--- config.mk ---
export PLATFORM = ihp-sg13g2
export DESIGN_NAME = mips_mc_ctrl_flat
export DESIGN_NICKNAME = d
export VERILOG_FILES = /design/src/rtl/mips_mc_ctrl_pkg.sv /design/src/rtl/mips_mc_ctrl_if.sv /design/src/rtl/mips_mc_outdec.sv /design/src/rtl/mips_mc_ctrl.sv /design/src/flat_wrapper.sv
export SDC_FILE = /design/constraint.sdc
export NUM_CORES = 1
export LEC_CHECK = 0
export BUFFER_PORTS_ARGS = -buffer_cell sg13g2_buf_2
export CAP_MARGIN = 20
export CORE_ASPECT_RATIO = 2
export CORE_UTILIZATION = 49
export CTS_CLUSTER_DIAMETER = 80
export DETAILED_ROUTE_END_ITERATION = 6
export GPL_TIMING_DRIVEN = 0
export PLACE_DENSITY_LB_ADDON = 0.25
export SYNTH_ARGS = -nofsm -noshare
export SYNTH_HDL_FRONTEND = slang
export SYNTH_SLANG_ARGS = --single-unit
--- constraint.sdc ---
create_clock -name clk -period 2 [get_ports clk]
set_clock_uncertainty 0.15 [all_clocks]
set_input_delay 0.4 -clock clk [delete_from_list [all_inputs] [get_ports clk]]
set_output_delay 0.4 -clock clk [all_outputs]
set_load 0.05 [all_outputs]
--- src/rtl/mips_mc_ctrl_pkg.sv ---
// Shared definitions for the multi-cycle MIPS main control FSM: opcodes,
// state encodings, datapath select encodings, the control-word struct and a
// helper that maps a DECODE-time opcode to its first execution state.
package mips_mc_ctrl_pkg;

  // IR[31:26] opcodes the controller understands
  localparam logic [5:0] OP_RTYPE = 6'h00;
  localparam logic [5:0] OP_LW    = 6'h23;
  localparam logic [5:0] OP_SW    = 6'h2B;
  localparam logic [5:0] OP_BEQ   = 6'h04;
  localparam logic [5:0] OP_ADDI  = 6'h08;
  localparam logic [5:0] OP_J     = 6'h02;
  localparam logic [5:0] OP_JAL   = 6'h03;

  // The encoding is visible on the debug state port, so it is fixed
  typedef enum logic [3:0] {
    S_IDLE     = 4'd0,
    S_FETCH    = 4'd1,
    S_DECODE   = 4'd2,
    S_MEM_ADDR = 4'd3,
    S_MEM_RD   = 4'd4,
    S_MEM_WB   = 4'd5,
    S_MEM_WR   = 4'd6,
    S_EXEC     = 4'd7,
    S_ALU_WB   = 4'd8,
    S_BRANCH   = 4'd9,
    S_JUMP     = 4'd10,
    S_ADDI_EX  = 4'd11,
    S_ADDI_WB  = 4'd12,
    S_JR       = 4'd13,
    S_JAL      = 4'd14,
    S_TRAP     = 4'd15
  } state_e;

  // pc_src selects
  localparam logic [1:0] PC_SRC_ALU    = 2'b00;
  localparam logic [1:0] PC_SRC_ALUOUT = 2'b01;
  localparam logic [1:0] PC_SRC_JUMP   = 2'b10;
  localparam logic [1:0] PC_SRC_RS     = 2'b11;

  // mem_to_reg selects
  localparam logic [1:0] M2R_ALUOUT = 2'b00;
  localparam logic [1:0] M2R_MDR    = 2'b01;
  localparam logic [1:0] M2R_PC     = 2'b10;

  // reg_dst selects
  localparam logic [1:0] RDST_RT  = 2'b00;
  localparam logic [1:0] RDST_RD  = 2'b01;
  localparam logic [1:0] RDST_R31 = 2'b10;

  // alu_src_b selects
  localparam logic [1:0] SRCB_B      = 2'b00;
  localparam logic [1:0] SRCB_FOUR   = 2'b01;
  localparam logic [1:0] SRCB_IMM    = 2'b10;
  localparam logic [1:0] SRCB_IMM_SH = 2'b11;

  // alu_op codes handed to the ALU control decoder
  localparam logic [1:0] ALU_ADD   = 2'b00;
  localparam logic [1:0] ALU_CMP   = 2'b01;
  localparam logic [1:0] ALU_FUNCT = 2'b10;

  typedef struct packed {
    logic       pc_write;
    logic       pc_write_cond;
    logic [1:0] pc_src;
    logic       i_or_d;
    logic       mem_read;
    logic       mem_write;
    logic       ir_write;
    logic [1:0] mem_to_reg;
    logic [1:0] reg_dst;
    logic       reg_write;
    logic       alu_src_a;
    logic [1:0] alu_src_b;
    logic [1:0] alu_op;
  } ctrl_t;

  // First state after DECODE; anything unrecognised traps
  function automatic state_e decode_opcode(input logic [5:0] op);
    state_e nxt;
    case (op)
      OP_RTYPE:     nxt = S_EXEC;
      OP_LW, OP_SW: nxt = S_MEM_ADDR;
      OP_BEQ:       nxt = S_BRANCH;
      OP_ADDI:      nxt = S_ADDI_EX;
      OP_J:         nxt = S_JUMP;
      OP_JAL:       nxt = S_JAL;
      default:      nxt = S_TRAP;
    endcase
    return nxt;
  endfunction

endpackage

--- src/rtl/mips_mc_ctrl_if.sv ---
// Bundle between the main control FSM and the multi-cycle datapath.
//   master : the controller (drives control word, illegal, instr_cnt, state)
//   slave  : the datapath (drives opcode, jr, mem_ready)
interface mips_mc_ctrl_if #(
  parameter int CNT_W = 32
);
  logic [5:0]       opcode;
  logic             jr;
  logic             mem_ready;

  logic             pc_write;
  logic             pc_write_cond;
  logic [1:0]       pc_src;
  logic             i_or_d;
  logic             mem_read;
  logic             mem_write;
  logic             ir_write;
  logic [1:0]       mem_to_reg;
  logic [1:0]       reg_dst;
  logic             reg_write;
  logic             alu_src_a;
  logic [1:0]       alu_src_b;
  logic [1:0]       alu_op;
  logic             illegal;
  logic [CNT_W-1:0] instr_cnt;
  logic [3:0]       state;

  modport master (
    input  opcode, jr, mem_ready,
    output pc_write, pc_write_cond, pc_src, i_or_d, mem_read, mem_write,
           ir_write, mem_to_reg, reg_dst, reg_write, alu_src_a, alu_src_b,
           alu_op, illegal, instr_cnt, state
  );

  modport slave (
    output opcode, jr, mem_ready,
    input  pc_write, pc_write_cond, pc_src, i_or_d, mem_read, mem_write,
           ir_write, mem_to_reg, reg_dst, reg_write, alu_src_a, alu_src_b,
           alu_op, illegal, instr_cnt, state
  );
endinterface

--- src/rtl/mips_mc_outdec.sv ---
// Combinational state-to-control-word decoder (Moore outputs).
//   state_i     : current FSM state
//   mem_ready_i : qualifies ir_write/pc_write during FETCH only
//   ctrl_o      : datapath / memory control word
module mips_mc_outdec
  import mips_mc_ctrl_pkg::*;
(
  input  state_e state_i,
  input  logic   mem_ready_i,
  output ctrl_t  ctrl_o
);

  always_comb begin
    // NOTE: zero the whole word first so every state only lists what it
    // raises, and no field can be left unassigned (no latch).
    ctrl_o = '0;
    case (state_i)
      S_FETCH: begin
        ctrl_o.mem_read  = 1'b1;
        ctrl_o.alu_src_b = SRCB_FOUR;
        // IR and PC+4 commit only on the cycle the fetch completes
        ctrl_o.ir_write  = mem_ready_i;
        ctrl_o.pc_write  = mem_ready_i;
        ctrl_o.pc_src    = PC_SRC_ALU;
      end
      S_DECODE: begin
        ctrl_o.alu_src_b = SRCB_IMM_SH;   // branch target into ALUOut
      end
      S_MEM_ADDR, S_ADDI_EX: begin
        ctrl_o.alu_src_a = 1'b1;
        ctrl_o.alu_src_b = SRCB_IMM;
      end
      S_MEM_RD: begin
        ctrl_o.mem_read = 1'b1;
        ctrl_o.i_or_d   = 1'b1;
      end
      S_MEM_WB: begin
        ctrl_o.reg_write  = 1'b1;
        ctrl_o.mem_to_reg = M2R_MDR;
        ctrl_o.reg_dst    = RDST_RT;
      end
      S_MEM_WR: begin
        ctrl_o.mem_write = 1'b1;
        ctrl_o.i_or_d    = 1'b1;
      end
      S_EXEC: begin
        ctrl_o.alu_src_a = 1'b1;
        ctrl_o.alu_src_b = SRCB_B;
        ctrl_o.alu_op    = ALU_FUNCT;
      end
      S_ALU_WB: begin
        ctrl_o.reg_write  = 1'b1;
        ctrl_o.reg_dst    = RDST_RD;
        ctrl_o.mem_to_reg = M2R_ALUOUT;
      end
      S_BRANCH: begin
        ctrl_o.alu_src_a     = 1'b1;
        ctrl_o.alu_src_b     = SRCB_B;
        ctrl_o.alu_op        = ALU_CMP;
        ctrl_o.pc_write_cond = 1'b1;
        ctrl_o.pc_src        = PC_SRC_ALUOUT;
      end
      S_JUMP: begin
        ctrl_o.pc_write = 1'b1;
        ctrl_o.pc_src   = PC_SRC_JUMP;
      end
      S_ADDI_WB: begin
        ctrl_o.reg_write  = 1'b1;
        ctrl_o.reg_dst    = RDST_RT;
        ctrl_o.mem_to_reg = M2R_ALUOUT;
      end
      S_JR: begin
        ctrl_o.pc_write = 1'b1;
        ctrl_o.pc_src   = PC_SRC_RS;
      end
      S_JAL: begin
        // PC still holds the return address; the register file captures it
        // on the same edge that loads the jump target.
        ctrl_o.pc_write   = 1'b1;
        ctrl_o.pc_src     = PC_SRC_JUMP;
        ctrl_o.reg_write  = 1'b1;
        ctrl_o.reg_dst    = RDST_R31;
        ctrl_o.mem_to_reg = M2R_PC;
      end
      default: ctrl_o = '0;               // IDLE, TRAP
    endcase
  end

endmodule

--- src/rtl/mips_mc_ctrl.sv ---
// Main control FSM for the multi-cycle MIPS datapath.
//   clk   : system clock, rising edge
//   rst_n : asynchronous active-low reset
//   bus   : master side of mips_mc_ctrl_if (opcode/jr/mem_ready in,
//           control word, sticky illegal flag, retired count, debug state out)
// Outputs are decoded from the state register, so an asynchronous reset
// drops every request (mem_read/mem_write included) immediately.
module mips_mc_ctrl
  import mips_mc_ctrl_pkg::*;
#(
  parameter int CNT_W = 32
) (
  input logic          clk,
  input logic          rst_n,
  mips_mc_ctrl_if.master bus
);

  state_e           state_q, state_d;
  logic [CNT_W-1:0] cnt_q;
  logic             illegal_q;
  logic             retire;
  ctrl_t            ctrl;

  always_comb begin
    state_d = state_q;
    case (state_q)
      S_IDLE:     state_d = S_FETCH;
      S_FETCH:    if (bus.mem_ready) state_d = S_DECODE;
      S_DECODE:   state_d = decode_opcode(bus.opcode);
      // Only lw and sw reach MEM_ADDR
      S_MEM_ADDR: state_d = (bus.opcode == OP_SW) ? S_MEM_WR : S_MEM_RD;
      S_MEM_RD:   if (bus.mem_ready) state_d = S_MEM_WB;
      S_MEM_WR:   if (bus.mem_ready) state_d = S_FETCH;
      S_EXEC:     state_d = bus.jr ? S_JR : S_ALU_WB;
      S_ADDI_EX:  state_d = S_ADDI_WB;
      S_MEM_WB, S_ALU_WB, S_BRANCH, S_JUMP, S_ADDI_WB, S_JR, S_JAL:
                  state_d = S_FETCH;
      S_TRAP:     state_d = S_TRAP;       // only reset leaves TRAP
      default:    state_d = S_IDLE;
    endcase
  end

  // An instruction retires when its last state hands over to FETCH; the
  // first FETCH after IDLE and FETCH stalls do not count.
  assign retire = (state_d == S_FETCH) && (state_q != S_FETCH) &&
                  (state_q != S_IDLE);

  // NOTE: asynchronous reset in the sensitivity list, and non-blocking
  // assignments for every register so all of them update from the
  // pre-edge values.
  always_ff @(posedge clk or negedge rst_n) begin
    if (!rst_n) begin
      state_q   <= S_IDLE;
      cnt_q     <= '0;
      illegal_q <= 1'b0;
    end else begin
      state_q <= state_d;
      if (retire) cnt_q <= cnt_q + CNT_W'(1);   // wraps naturally
      if (state_d == S_TRAP) illegal_q <= 1'b1;
    end
  end

  mips_mc_outdec u_outdec (
    .state_i     (state_q),
    .mem_ready_i (bus.mem_ready),
    .ctrl_o      (ctrl)
  );

  assign bus.pc_write      = ctrl.pc_write;
  assign bus.pc_write_cond = ctrl.pc_write_cond;
  assign bus.pc_src        = ctrl.pc_src;
  assign bus.i_or_d        = ctrl.i_or_d;
  assign bus.mem_read      = ctrl.mem_read;
  assign bus.mem_write     = ctrl.mem_write;
  assign bus.ir_write      = ctrl.ir_write;
  assign bus.mem_to_reg    = ctrl.mem_to_reg;
  assign bus.reg_dst       = ctrl.reg_dst;
  assign bus.reg_write     = ctrl.reg_write;
  assign bus.alu_src_a     = ctrl.alu_src_a;
  assign bus.alu_src_b     = ctrl.alu_src_b;
  assign bus.alu_op        = ctrl.alu_op;
  assign bus.illegal       = illegal_q;
  assign bus.instr_cnt     = cnt_q;
  assign bus.state         = state_q;

endmodule

--- src/flat_wrapper.sv ---
// flat-port wrapper written by rule: the top's interface ports become plain ports
module mips_mc_ctrl_flat import mips_mc_ctrl_pkg::*;
#(
  parameter int CNT_W = 32
)
  (clk, rst_n, bus_opcode, bus_jr, bus_mem_ready, bus_pc_write, bus_pc_write_cond, bus_pc_src, bus_i_or_d, bus_mem_read, bus_mem_write, bus_ir_write, bus_mem_to_reg, bus_reg_dst, bus_reg_write, bus_alu_src_a, bus_alu_src_b, bus_alu_op, bus_illegal, bus_instr_cnt, bus_state);
  mips_mc_ctrl_if #(.CNT_W(CNT_W)) bus_i ();
  input logic clk;
  input logic rst_n;
  input wire logic [$bits(bus_i.opcode)-1:0] bus_opcode;
  input wire logic [$bits(bus_i.jr)-1:0] bus_jr;
  input wire logic [$bits(bus_i.mem_ready)-1:0] bus_mem_ready;
  output wire logic [$bits(bus_i.pc_write)-1:0] bus_pc_write;
  output wire logic [$bits(bus_i.pc_write_cond)-1:0] bus_pc_write_cond;
  output wire logic [$bits(bus_i.pc_src)-1:0] bus_pc_src;
  output wire logic [$bits(bus_i.i_or_d)-1:0] bus_i_or_d;
  output wire logic [$bits(bus_i.mem_read)-1:0] bus_mem_read;
  output wire logic [$bits(bus_i.mem_write)-1:0] bus_mem_write;
  output wire logic [$bits(bus_i.ir_write)-1:0] bus_ir_write;
  output wire logic [$bits(bus_i.mem_to_reg)-1:0] bus_mem_to_reg;
  output wire logic [$bits(bus_i.reg_dst)-1:0] bus_reg_dst;
  output wire logic [$bits(bus_i.reg_write)-1:0] bus_reg_write;
  output wire logic [$bits(bus_i.alu_src_a)-1:0] bus_alu_src_a;
  output wire logic [$bits(bus_i.alu_src_b)-1:0] bus_alu_src_b;
  output wire logic [$bits(bus_i.alu_op)-1:0] bus_alu_op;
  output wire logic [$bits(bus_i.illegal)-1:0] bus_illegal;
  output wire logic [$bits(bus_i.instr_cnt)-1:0] bus_instr_cnt;
  output wire logic [$bits(bus_i.state)-1:0] bus_state;
  assign bus_i.opcode = bus_opcode;
  assign bus_i.jr = bus_jr;
  assign bus_i.mem_ready = bus_mem_ready;
  assign bus_pc_write = bus_i.pc_write;
  assign bus_pc_write_cond = bus_i.pc_write_cond;
  assign bus_pc_src = bus_i.pc_src;
  assign bus_i_or_d = bus_i.i_or_d;
  assign bus_mem_read = bus_i.mem_read;
  assign bus_mem_write = bus_i.mem_write;
  assign bus_ir_write = bus_i.ir_write;
  assign bus_mem_to_reg = bus_i.mem_to_reg;
  assign bus_reg_dst = bus_i.reg_dst;
  assign bus_reg_write = bus_i.reg_write;
  assign bus_alu_src_a = bus_i.alu_src_a;
  assign bus_alu_src_b = bus_i.alu_src_b;
  assign bus_alu_op = bus_i.alu_op;
  assign bus_illegal = bus_i.illegal;
  assign bus_instr_cnt = bus_i.instr_cnt;
  assign bus_state = bus_i.state;
  mips_mc_ctrl #(.CNT_W(CNT_W)) u_core (.clk(clk), .rst_n(rst_n), .bus(bus_i));
endmodule
After elaboration in Yosys (flattened, before gate mapping)
Index checks and enable logic that the tools add are counted.

word-level totals
  memories kept = 0
  input bits = 10
  register bits = 37
  latch bits = 0
  memory bits (writable) = 0
  word-level logic and storage cells = 59
  output and inout port bits = 55
  ROM bits = 0

operators by class
  divide/modulo/power cells = 0
  bitwise logic cells = 0
  multiplexer cells = 18
  multiply operators = 0
  equal/unequal tests = 24
  shifts and indexed selects = 0
  reduce and logical (&&, ||, !) cells = 13
  magnitude comparators = 0
  add/subtract/negate cells = 1

operators with widths
  cell                   number
  $eq 4x4->1 const B     9
  $pmux 4 s9             1
  $add 32x1->32 const B  1
  $pmux 4 s6             1
  $pmux 5 s4             1
  $eq 4x3->1 const B     4
  $eq 6x2->1 const B     2
  $eq 6x6->1 const B     2
  $mux 4                 3
  $pmux 2 s3             2
  $reduce_or 2->1        5
  $eq 4x1->1 const B     2
  $eq 4x2->1 const B     2
  $reduce_or 8->1        1
  $eq 6x3->1 const B     1
  $eq 6x4->1 const B     1
  $logic_not 6->1        1
  $mux 1                 6
  $logic_not 4->1        1
  $ne 4x1->1 const B     1
  $pmux 2 s2             1
  $reduce_bool 4->1      1
  $reduce_or 4->1        1
  $mux 3                 1
  4 further kinds        5

Logic depth before layout (Yosys ltp)
Gate-level depths: netlist of run 1.

  depth in word-level cells = 7
  depth in mapped cells = 9
  gate-level depth less buffers = 6

Hierarchy
From an unflattened synthesis of run 1, not the netlist that was laid out.

unflattened totals
  cells, all modules = 218
  area total of the unflattened synthesis = 3730.4 um2

by module, submodules not included
  module          sequential area each (um2)  cells an instance  area each (um2)  instances
  mips_mc_ctrl    1812.6                      186                3420.1           1
  mips_mc_outdec  0.0                         32                 310.3            1

Worst setup path before layout of run 1
No wires, ideal clock.

  path type = flip-flop to output port
  start = register u_core.state_q[0], in the netlist u_core.bus.state[0]
  end = output port bus_pc_write
  cell stages (with the launch flop) = 5
  path slack = -121 ps
  required time = 1450 ps
  data arrival time = 1571 ps
  path buffers = 1
  cell sequence = dfrbpq_1 -> buf_1 -> nand2_1 -> nor3_1 -> or2_1

between the ends
  longest elaborated chain between the ends = 3
  elaborated cells between the ends (all ways) = 6
  those cells by class = eq/ne (4); mux (1); reduce/logical (1)

RTL lines
  what                              RTL line              source
  start: declaration                mips_mc_ctrl.sv:18    state_e state_q, state_d;
  start signal: assignment          mips_mc_ctrl.sv:57    state_q <= state_d;
  $eq 4x4->1                        mips_mc_outdec.sv:17  case (state_i)
  $reduce_or 3->1 (no source line)  --
  $pmux 1 s2 *                      mips_mc_outdec.sv:17
  end: declaration                  flat_wrapper.sv:13    output wire logic [$bits(bus_i.pc_write)-1:0] bus_pc_write;

Mark *: on every way between the ends. The rest lies on a longest branch, timed or not.

Worst setup path after layout of run 1
  start = register u_core.state_q[1], in the netlist u_core.bus.state[1]
  end = register u_core.cnt_q[28], in the netlist u_core.bus.instr_cnt[28]

between the ends
  longest elaborated chain between the ends = 6
  elaborated cells between the ends (all ways) = 26
  those cells by class = eq/ne (17); mux (4); reduce/logical (5)

RTL lines
  what                                      RTL line            source
  $eq 4x3->1, or another cell as far along  mips_mc_ctrl.sv:26  case (state_q)
  $reduce_or 8->1 (no source line)          --
  $pmux 4 s9                                mips_mc_ctrl.sv:26
  $eq 4x1->1                                mips_mc_ctrl.sv:45  assign retire = (state_d == S_FETCH) && (state_q != S_FETCH) &&
  $logic_and 1x1->1                         mips_mc_ctrl.sv:45
  $logic_and 1x1->1 *                       mips_mc_ctrl.sv:45
  end signal: assignment                    mips_mc_ctrl.sv:58  if (retire) cnt_q <= cnt_q + CNT_W'(1);
  end: declaration                          mips_mc_ctrl.sv:19  logic [CNT_W-1:0] cnt_q;

Marked as above.
A chain may end at the register's enable or synchronous reset.

==> results.tsv, run 1 <==
metric	value	unit
avgRoutedWirePerCell	26.3	um
power.density	549	mW/mm^2
rows	33	
grt_pass1_wl	14.0	mm
setup_viol	0	
drt-initial-drc-count	139	
syn_inst	247	
dieWidth	99.8	um
start_kind	flop	
nFillCells	434	
netlist_area	0.00412	sq mm
synthDistinctLibCells	32	
syn_nets	257	
rsz0062_at_grt	yes	
grt_pass1_vias	2093	
drc	0	
yosys_register_bits	37	
hold_class	reg -> reg	
core_area	0.00802	sq mm
worstMarginPinSlew	348	ps
synth_warnings	1	
cts_tree	built	
critPathKind	reg -> reg	
cts.sinks	37	
critical-path-slowest-cell	dfrbpq_1	
power	2.81	mW
fmax	529	MHz
drive_gt1_share	35.1	%
io_pins	65	
status	complete, no violations	
syn_avg_cell_area	16.7	sq um
slew_headroom	86.1	%
power.leakage	208	nW
drtAntennaViolNets	0	
clock_latency	220	ps
final_common_cell	buf_2	
critPathTopFamily	buffers and inverters	
setup_tns	0	ps
final_cell_mix	buf_2 (79), dfrbpq_1 (37), xor2_1 (27), buf_1 (19), inv_1 (18)	
hpwl	7.27	mm
crit_path_max_fanout	8	
worst_slack	109	ps
fp.dieArea	0.0164	sq mm
port-buffer-count	64	
drt_first_pass_iters	4	
root_buffer	buf_4	
critPathRequiredTime	1950	ps
grt_max_degree	9	
dp_slack	-276	ps
path_cells	buf_8, buf_1, and2_1, nor3_1, nor3_1, nand4_1, buf_2, buf_4, buf_8, buf_4, nor4_2, xor2_1	
initial_utilization	51.3	%
layout.nets	354	
h-tree-depth	3	
syn2layout_area_growth	24.1	%
fin_crit_sh	94.6	%
cp-end-kind	flop	
antenna_found_initial	0	
max_stage_delay	200	ps
die_y	165	um
drv_fanout	0	
slew_viol_final	0	
critPathArrivalTime	1840	ps
vias	2127	
clkTransAtPathRegs	40	ps
clock_path_buffers	2	
yosysSeqAreaShare	44.0	%
hold_ws	140	ps
taps	0	
final_hold_viol_count	0	
reg2reg_slack	110	ps
grt_overflow	0	
wirelength	9.07	mm
gr-usage-all-layers	8.04	%
worst-path-buf-inv	6	
antenna_cells	0	
cts_buffers	9	
drt-vias-per-instance	6.17	
max_cap_viol_count	0	
min_period	1890	ps
gp_congestion	0.484	
vdd_drop_max	0.00523	V
power breakdown:
group	internal, mW	switching [mW]
logic	0.397	0.891
clock network	0.169	0.169
registers	1.11	0.0718
cells by family after synthesis:
family	after synthesis	share of synthesized area, %
DFF	37	44.0
muxes	2	0.881
AOI/OAI and AO/OA	17	4.10
and+or+nand+nor	124	32.5
xor gates and xnor gates	33	11.6
buffers and inverters	34	6.92
synthesized netlist by cell type (all sizes together):
cell | number | area share (%)
a21o | 2 | 0.62
a21oi | 6 | 1.3
a221oi | 1 | 0.35
a22oi | 1 | 0.26
and2 | 5 | 1.1
and3 | 1 | 0.31
and4 | 5 | 1.8
buf | 18 | 4.8
dfrbpq | 37 | 44
inv | 16 | 2.1
mux2 | 2 | 0.88
nand2 | 19 | 3.3
nand2b | 5 | 1.2
nand3 | 11 | 2.4
nand3b | 1 | 0.31
nand4 | 10 | 2.6
nor2 | 12 | 2.1
nor2b | 2 | 0.53
nor3 | 15 | 3.5
nor4 | 31 | 11
o21ai | 7 | 1.5
or2 | 5 | 1.1
or4 | 2 | 0.75
xnor2 | 6 | 2.1
xor2 | 27 | 9.5
registers in the layout, summed over array words and instances (netlist names):
signal / flops
u_core.bus.instr_cnt: 32
u_core.bus.state: 4
u_core.bus.illegal: 1
routing by layer:
layer	track usage (%)	vias to the layer above	routed length (um)
Metal5	0	-	0
Metal3	9.38	95	3210
Metal1	-	1091	-
Metal2	23.2	941	4900
Metal4	1.20	0	952
area by class of cell:
type / count / area [sq um] / share of cell area, %
multi-input cells: 176 / 2100 / 41.0
flip-flops and latches: 37 / 1810 / 35.5
repair buffers: 86 / 771 / 15.1
plain buffers: 18 / 198 / 3.87
clock buffers: 9 / 131 / 2.56
inverters: 16 / 88.9 / 1.74
clock inverters: 3 / 16.3 / 0.319
timing repair:
item                                    in CTS  in global routing
endpoints found under the setup margin      13                 27
gates resized for setup                      5                 13
hold buffers                                 0                  0
setup buffers                                1                  2
endpoints found under the hold margin        0                  0
pin swaps                                    2                  4
final timing paths:
kind / start / end / depth (start not counted)
min in group asynchronous: rst_n / u_core.bus.instr_cnt[6] / 2
worst min-delay path: u_core.bus.instr_cnt[31] / u_core.bus.instr_cnt[31] / 1
worst max register to register: u_core.bus.state[1] / u_core.bus.instr_cnt[28] / 12
worst max-delay path: u_core.bus.state[1] / u_core.bus.instr_cnt[28] / 12
worst min register to register: u_core.bus.instr_cnt[31] / u_core.bus.instr_cnt[31] / 1
max in group asynchronous: rst_n / u_core.bus.instr_cnt[30] / 4
through the flow:
stage                     util (%)  instances  cell area [sq um]
after floorplan                  -        247               4130
after global placement        58.8        311               4710
after detailed placement      60.5        330               4850
after CTS                     62.6        343               5020
after global routing          63.7        345               5110
final                         63.7        345               5110
Note: power is estimated with default switching activity, not from simulation.
==> inputs of run 2 (changes only) <==
--- a/config.mk
+++ b/config.mk
@@ -7,12 +7,15 @@
 export LEC_CHECK = 0
 export BUFFER_PORTS_ARGS = -buffer_cell sg13g2_buf_2
 export CAP_MARGIN = 20
+export CELL_PAD_IN_SITES_DETAIL_PLACEMENT = 0
+export CELL_PAD_IN_SITES_GLOBAL_PLACEMENT = 1
 export CORE_ASPECT_RATIO = 2
-export CORE_UTILIZATION = 49
+export CORE_UTILIZATION = 41
 export CTS_CLUSTER_DIAMETER = 80
 export DETAILED_ROUTE_END_ITERATION = 6
 export GPL_TIMING_DRIVEN = 0
 export PLACE_DENSITY_LB_ADDON = 0.25
 export SYNTH_ARGS = -nofsm -noshare
 export SYNTH_HDL_FRONTEND = slang
+export SYNTH_HIERARCHICAL = 1
 export SYNTH_SLANG_ARGS = --single-unit
==> run 2 against run 1 <==
Compared with the run above: maximum frequency increased by 1.2%; utilization fell by 11 points; largest power group is now sequential cells; largest cell class is now registers; combinational power is 19% lower.
==> results.tsv, run 2 <==
metric	value	unit	change
netlist_area	0.00373	sq mm	-9.4%
h-tree-depth	3		unchanged
placed_area	0.00443	sq mm	-8.8%
drt_first_pass_iters	4		unchanged
die_y	170	um	+3.2%
ys_dominant_reg_cell	dfrbpq_1		
wirelength	7.99	mm	-12%
crit_start	u_core/bus.state[2]		
r2r_start	u_core/bus.state[2]		
setup_tns	0	ps	unchanged
hpwl	6.39	mm	-12%
grt_max_degree	9		unchanged
wl_metal2	4.81	mm	-1.9%
layout.nets	321		-9.3%
taps	0		unchanged
root_buffer	buf_4		
syn_nets	228		-11%
syn_avg_cell_area	17.1	sq um	+2.6%
fmax	535	MHz	+1.2%
io_pins	65		unchanged
slew_viol_final	0		unchanged
core_area	0.00883	sq mm	+10%
wl_metal3	3.00	mm	-6.6%
hold_ws	137	ps	-3.23 ps
setup_viol	0		unchanged
fin_crit_sh	93.4	%	-1.2 points
utilization	52.7	%	-11 points
critPathArrivalTime	1820	ps	-20 ps
critPathRequiredTime	1960	ps	about the same
power.leakage	278	nW	+34%
clock_path_buffers	2		unchanged
status	complete, no violations		
drc	0		unchanged
yosys_register_bits	37		unchanged
seqPwrFrac	46.7	%	+4.6 points
largest_reg_flops	32		unchanged
vdd_drop_max	0.00389	V	-25%
synthDistinctLibCells	33		+3.1%
final_hold_viol_count	0		unchanged
drive_gt1_share	30.4	%	-4.6 points
antenna_found_initial	0		unchanged
start_kind	flop		
yosys.area.top_type	dfrbpq_1		
pwr-share-clk	13.0	%	+1.0 points
synthMostInstantiatedCell	dfrbpq_1		
power.switching	920	uW	-19%
dieWidth	102	um	+2.6%
avgRoutedWirePerCell	25.6	um	-2.6%
yosysTopAreaCellShare	48.6	%	+4.6 points
yosysSeqAreaShare	48.6	%	+4.6 points
switching_share	35.5	%	-4.9 points
grt_pass1_vias	1887		-9.8%
reg2reg_slack	130	ps	+20 ps
highest_layer	Metal4		
grt_pass1_wl	12.5	mm	-11%
cts_buffers	9		unchanged
grt_overflow	0		unchanged
ys_top_cells_by_count	dfrbpq_1 (37), xnor2_1 (27), nand3_1 (17)		
critPathKind	reg -> reg		
drt-initial-drc-count	119		-14%
clkTransAtPathRegs	40	ps	about the same
r2r_cells	11		-1
stdcell_count	312		-9.6%
placed_cells	298		-9.7%
gr-usage-all-layers	6.73	%	-1.3 points
antenna_cells	0		unchanged
synth_area_leaders	dfrbpq_1 (49%), xnor2_1 (11%), nand3_1 (4.1%), nand4_1 (3.5%), nand2_1 (2.9%)		
internal-power	1.67	mW	about the same
gp_congestion	0.501		+3.5%
rsz0062_at_grt	no		
initial_utilization	42.3	%	-9.1 points
cts.sinks	37		unchanged
syn_inst	218		-12%
slew_headroom	90.5	%	+4.3 points
fp.dieArea	0.0174	sq mm	+5.9%
rows	35		+6.1%
design_area	0.00465	sq mm	-9.0%
vias	1812		-15%
postCtsHoldBufs	0		unchanged
crit_end	u_core/bus.instr_cnt[21]		
power.density	558	mW/mm^2	+1.7%
drt-vias-per-instance	5.81		-5.8%
drv_fanout	0		unchanged
wl_metal4	171	um	-82%
max_cap_viol_count	0		unchanged
cp-end-kind	flop		
min_period	1870	ps	-23.3 ps
nFillCells	550		+27%
final_cell_mix	buf_2 (68), dfrbpq_1 (35), xnor2_1 (27), buf_1 (17), nand3_1 (17)		
crit_path_max_fanout	8		unchanged
port-buffer-count	64		unchanged
worstMarginPinSlew	239	ps	-109 ps
combPwrFrac	40.3	%	-5.6 points
timing.rr.end	u_core/bus.instr_cnt[21]		
drtAntennaViolNets	0		unchanged
clock_latency	220	ps	about the same
synth_warnings	5		+4
syn2layout_area_growth	24.7	%	
cts_tree	built		
hold_class	reg -> reg		
final_common_cell	buf_2		
-- run 2: changes by cell type in the layout (fill, tap and decap cells not counted), moves of 3 or more --
| cell | previous run | this run |
|---|---|---|
| xnor2_1 | 6 | 27 |
| xor2_1 | 27 | 7 |
| nor4_2 | 16 | 2 |
| buf_2 | 79 | 68 |
| nor4_1 | 15 | 4 |
| nor3_1 | 12 | 5 |
| nand2b_1 | 3 | 9 |
| nand3_1 | 11 | 17 |
| inv_1 | 18 | 14 |
| and3_1 | 1 | 4 |
-- run 2: power by group through the flow --
stage	Combinational, mW	Sequential [mW]	Clock [mW]
final	1.05	1.21	0.338
after global routing	1.12	1.22	0.378
after CTS	1.05	1.21	0.347
after detailed placement	1.03	1.22	0
after global placement	0.965	1.25	0
after floorplan	0.557	1.39	0
-- run 2: area by class of cell --
type | instances | area, sq um | share of cell area (%)
sequential | 37 | 1820 | 39.1
multi-input combinational | 161 | 1770 | 38.1
timing repair buffer | 84 | 784 | 16.9
clock buffer | 9 | 131 | 2.81
buffer | 7 | 70.8 | 1.52
inverter | 11 | 59.9 | 1.29
clock inverter | 3 | 16.3 | 0.351
-- run 2: how the worst min path moves through the flow --
| stage | start | end | slack [ps] | depth (start not counted) |
|---|---|---|---|---|
| 5_1_grt | u_core/bus.instr_cnt[20] | u_core/bus.instr_cnt[20] | 150 | 1 |
| 3_5_place_dp | u_core/bus.instr_cnt[31] | u_core/bus.instr_cnt[31] | 130 | 1 |
| 4_1_cts | u_core/bus.instr_cnt[31] | u_core/bus.instr_cnt[31] | 140 | 1 |
| 3_3_place_gp | u_core/bus.instr_cnt[31] | u_core/bus.instr_cnt[31] | 120 | 1 |
| 2_1_floorplan | u_core/bus.instr_cnt[31] | u_core/bus.instr_cnt[31] | 260 | 1 |
| 6_report | u_core/bus.instr_cnt[31] | u_core/bus.instr_cnt[31] | 140 | 1 |
-- run 2: what timing repair did --
item                       CTS  global route
gates resized for setup     11             8
setup endpoints to repair   25            20
setup buffers                4             0
pin swaps                    1             3
-- run 2: through the flow --
step	worst slack (ps)	power [mW]
5_1_grt	19.7	2.72
3_3_place_gp	-256	2.21
3_5_place_dp	-449	2.25
2_1_floorplan	91.1	1.94
6_report	132	2.59
4_1_cts	20.8	2.61
-- run 2: cells by family after synthesis --
kind of cell	count (synthesis)	share of synthesized area, %
flip-flops	37	48.6
multiplexers	3	1.46
AND/OR/NAND/NOR	107	28.1
AO/OA/AOI/OAI	17	4.62
XOR/XNOR	34	13.2
buffers and inverters	20	3.99
-- run 2: critical path: stages, from the launching register on --
cell and delay [ps]:
dfrbpq_2 200, buf_8 90, buf_4 90, or2_2 170, or2_1 130, a21o_1 110
and3_2 110, nor4_2 180, buf_2 120, buf_4 120, nand4_1 150, xnor2_1 130
-- run 2: metal layers --
metal | up-vias | global-route usage, %
Metal5 | - | 0
Metal4 | 0 | 0
Metal3 | 27 | 8.44
Metal2 | 819 | 20.3
Metal1 | 966 | -
==> inputs of run 3 (changes only) <==
--- a/config.mk
+++ b/config.mk
@@ -10,11 +10,12 @@
 export CELL_PAD_IN_SITES_DETAIL_PLACEMENT = 0
 export CELL_PAD_IN_SITES_GLOBAL_PLACEMENT = 1
 export CORE_ASPECT_RATIO = 2
-export CORE_UTILIZATION = 41
+export CORE_UTILIZATION = 38
 export CTS_CLUSTER_DIAMETER = 80
 export DETAILED_ROUTE_END_ITERATION = 6
 export GPL_TIMING_DRIVEN = 0
 export PLACE_DENSITY_LB_ADDON = 0.25
+export SLEW_MARGIN = 20
 export SYNTH_ARGS = -nofsm -noshare
 export SYNTH_HDL_FRONTEND = slang
 export SYNTH_HIERARCHICAL = 1
==> run 3 against run 2 <==
Compared with the run above: sequential share of layout area decreased by 0.51 points; non-clock buffer count increased by 5; power increased by 1.3%; cell count increased by 1.6%; maximum frequency decreased by 0.30%; utilization decreased by 2.9 points; sequential power about the same; worst hold slack got worse by 5.8 ps; critical endpoint is now u_core/bus.instr_cnt[23]; largest power group unchanged.
==> results.tsv, run 3 (synthesis results as in run 2) <==
metric	value	unit	change
status	complete, no violations		
grt_overflow	0		unchanged
crit_path_max_fanout	8		unchanged
largest_reg_flops	32		unchanged
slew_viol_final	0		unchanged
dp_slack	-450	ps	-1.72 ps
critPathKind	reg -> reg		
wl_metal3	3.09	mm	+3.0%
gp_congestion	0.499		-0.38%
critPathTopFamily	buffers and inverters		
postCtsHoldBufs	0		unchanged
worstMarginPinSlew	255	ps	+15.3 ps
gr-usage-all-layers	6.50	%	-0.23 points
final_hold_viol_count	0		unchanged
crit_cells	12		+1
grt_max_degree	9		unchanged
hold_class	reg -> reg		
cts_tree	built		
layout.nets	326		+1.6%
drive_gt1_share	31.2	%	+0.78 points
drt-vias-per-instance	5.81		+0.11%
rows	36		+2.9%
fmax	534	MHz	-0.30%
drtAntennaViolNets	0		unchanged
final_common_cell	buf_2		
clock_latency	220	ps	about the same
worst-path-buf-inv	5		+1
worstHoldPathCells	1		unchanged
cp-end-kind	flop		
r2r_cells	12		+1
drt-initial-drc-count	99		-17%
hpwl	6.55	mm	+2.5%
core_area	0.00947	sq mm	+7.3%
power.leakage	318	nW	+14%
critical-path-slowest-cell	dfrbpq_2		
drc	0		unchanged
final_cell_mix	buf_2 (73), dfrbpq_1 (35), xnor2_1 (27), nand3_1 (17), buf_1 (17)		
critPathRequiredTime	1950	ps	about the same
cts.sinks	37		unchanged
worst_slack	126	ps	-5.64 ps
fp.dieArea	0.0184	sq mm	+5.7%
wl_metal2	4.98	mm	+3.5%
port-buffer-count	64		unchanged
design_area	0.00471	sq mm	+1.3%
slew_headroom	89.8	%	-0.61 points
cts_buffers	9		unchanged
vdd_drop_max	0.00564	V	+45%
wl_metal4	194	um	+13%
placed_area	0.00443	sq mm	unchanged
die_y	175	um	+3.1%
drv_fanout	0		unchanged
antenna_found_initial	0		unchanged
placed_cells	298		unchanged
power.density	558	mW/mm^2	about the same
max_stage_delay	190	ps	about the same
critPathArrivalTime	1820	ps	about the same
grt_pass1_wl	12.6	mm	+1.1%
grt_pass1_vias	1810		-4.1%
clkTransAtPathRegs	40	ps	about the same
taps	0		unchanged
vias	1843		+1.7%
avgRoutedWirePerCell	26.1	um	+1.9%
clock_path_buffers	2		unchanged
path_cells	buf_8, buf_8, or2_2, mux2_1, a21o_1, or2_1, nor4_2, buf_2, buf_2, buf_4, nand4_1, xnor2_1		
fin_crit_sh	93.7	%	+0.28 points
drt_first_pass_iters	4		unchanged
h-tree-depth	3		unchanged
wirelength	8.27	mm	+3.5%
setup_tns	0	ps	unchanged
setup_viol	0		unchanged
max_cap_viol_count	0		unchanged
syn2layout_area_growth	26.3	%	
stdcell_count	317		+1.6%
io_pins	65		unchanged
min_period	1870	ps	+5.64 ps
dieWidth	105	um	+2.5%
antenna_cells	0		unchanged
root_buffer	buf_4		
start_kind	flop		
initial_utilization	39.4	%	-2.9 points
run 3: cell types whose count changed in the layout (fill, tap and decap cells not counted), sizes merged:
cell / delta
buf: +5
run 3: layer usage:
metal / global-route usage, % / share of wire [%] / vias to the layer above
Metal1: - / - / 980
Metal2: 19.1 / 60 / 830
Metal3: 8.14 / 37 / 33
Metal4: 0 / 2.3 / 0
Metal5: 0 / 0 / -
run 3: worst paths after layout:
check,startpoint,endpoint,slack [ps]
min in group asynchronous,rst_n,u_core/bus.state[1],400
worst max-delay path,u_core/bus.state[2],u_core/bus.instr_cnt[23],130
worst max register to register,u_core/bus.state[2],u_core/bus.instr_cnt[23],130
worst min-delay path,u_core/bus.instr_cnt[31],u_core/bus.instr_cnt[31],130
max in group asynchronous,rst_n,u_core/bus.state[0],990
worst min register to register,u_core/bus.instr_cnt[31],u_core/bus.instr_cnt[31],130
run 3: stage by stage:
step                power, mW  util [%]  hold WS [ps]
floorplan                1.94         -           260
global placement         2.22      45.5           122
detailed placement       2.26      46.7           122
CTS                      2.60      48.9           135
global route             2.76      49.8           150
finish                   2.63      49.8           131
run 3: area by class of cell:
| type | instances | area (sq um) |
|---|---|---|
| Clock buffer | 9 | 131 |
| Buffer | 8 | 79.8 |
| Multi-Input combinational cell | 161 | 1770 |
| Sequential cell | 37 | 1820 |
| Fill cell | 592 | 4760 |
| Inverter | 11 | 59.9 |
| Timing Repair Buffer | 88 | 838 |
| Clock inverter | 3 | 16.3 |
run 3: what timing repair did:
| item | in CTS | in global routing |
|---|---|---|
| resized for setup | 9 | 13 |
| setup buffers | 4 | 4 |
| pin swaps | 2 | 3 |
| setup endpoints to repair | 26 | 23 |
run 3: power breakdown:
part           switching, mW  internal, mW
registers             0.0654          1.15
logic                  0.707         0.376
clock network          0.166         0.169
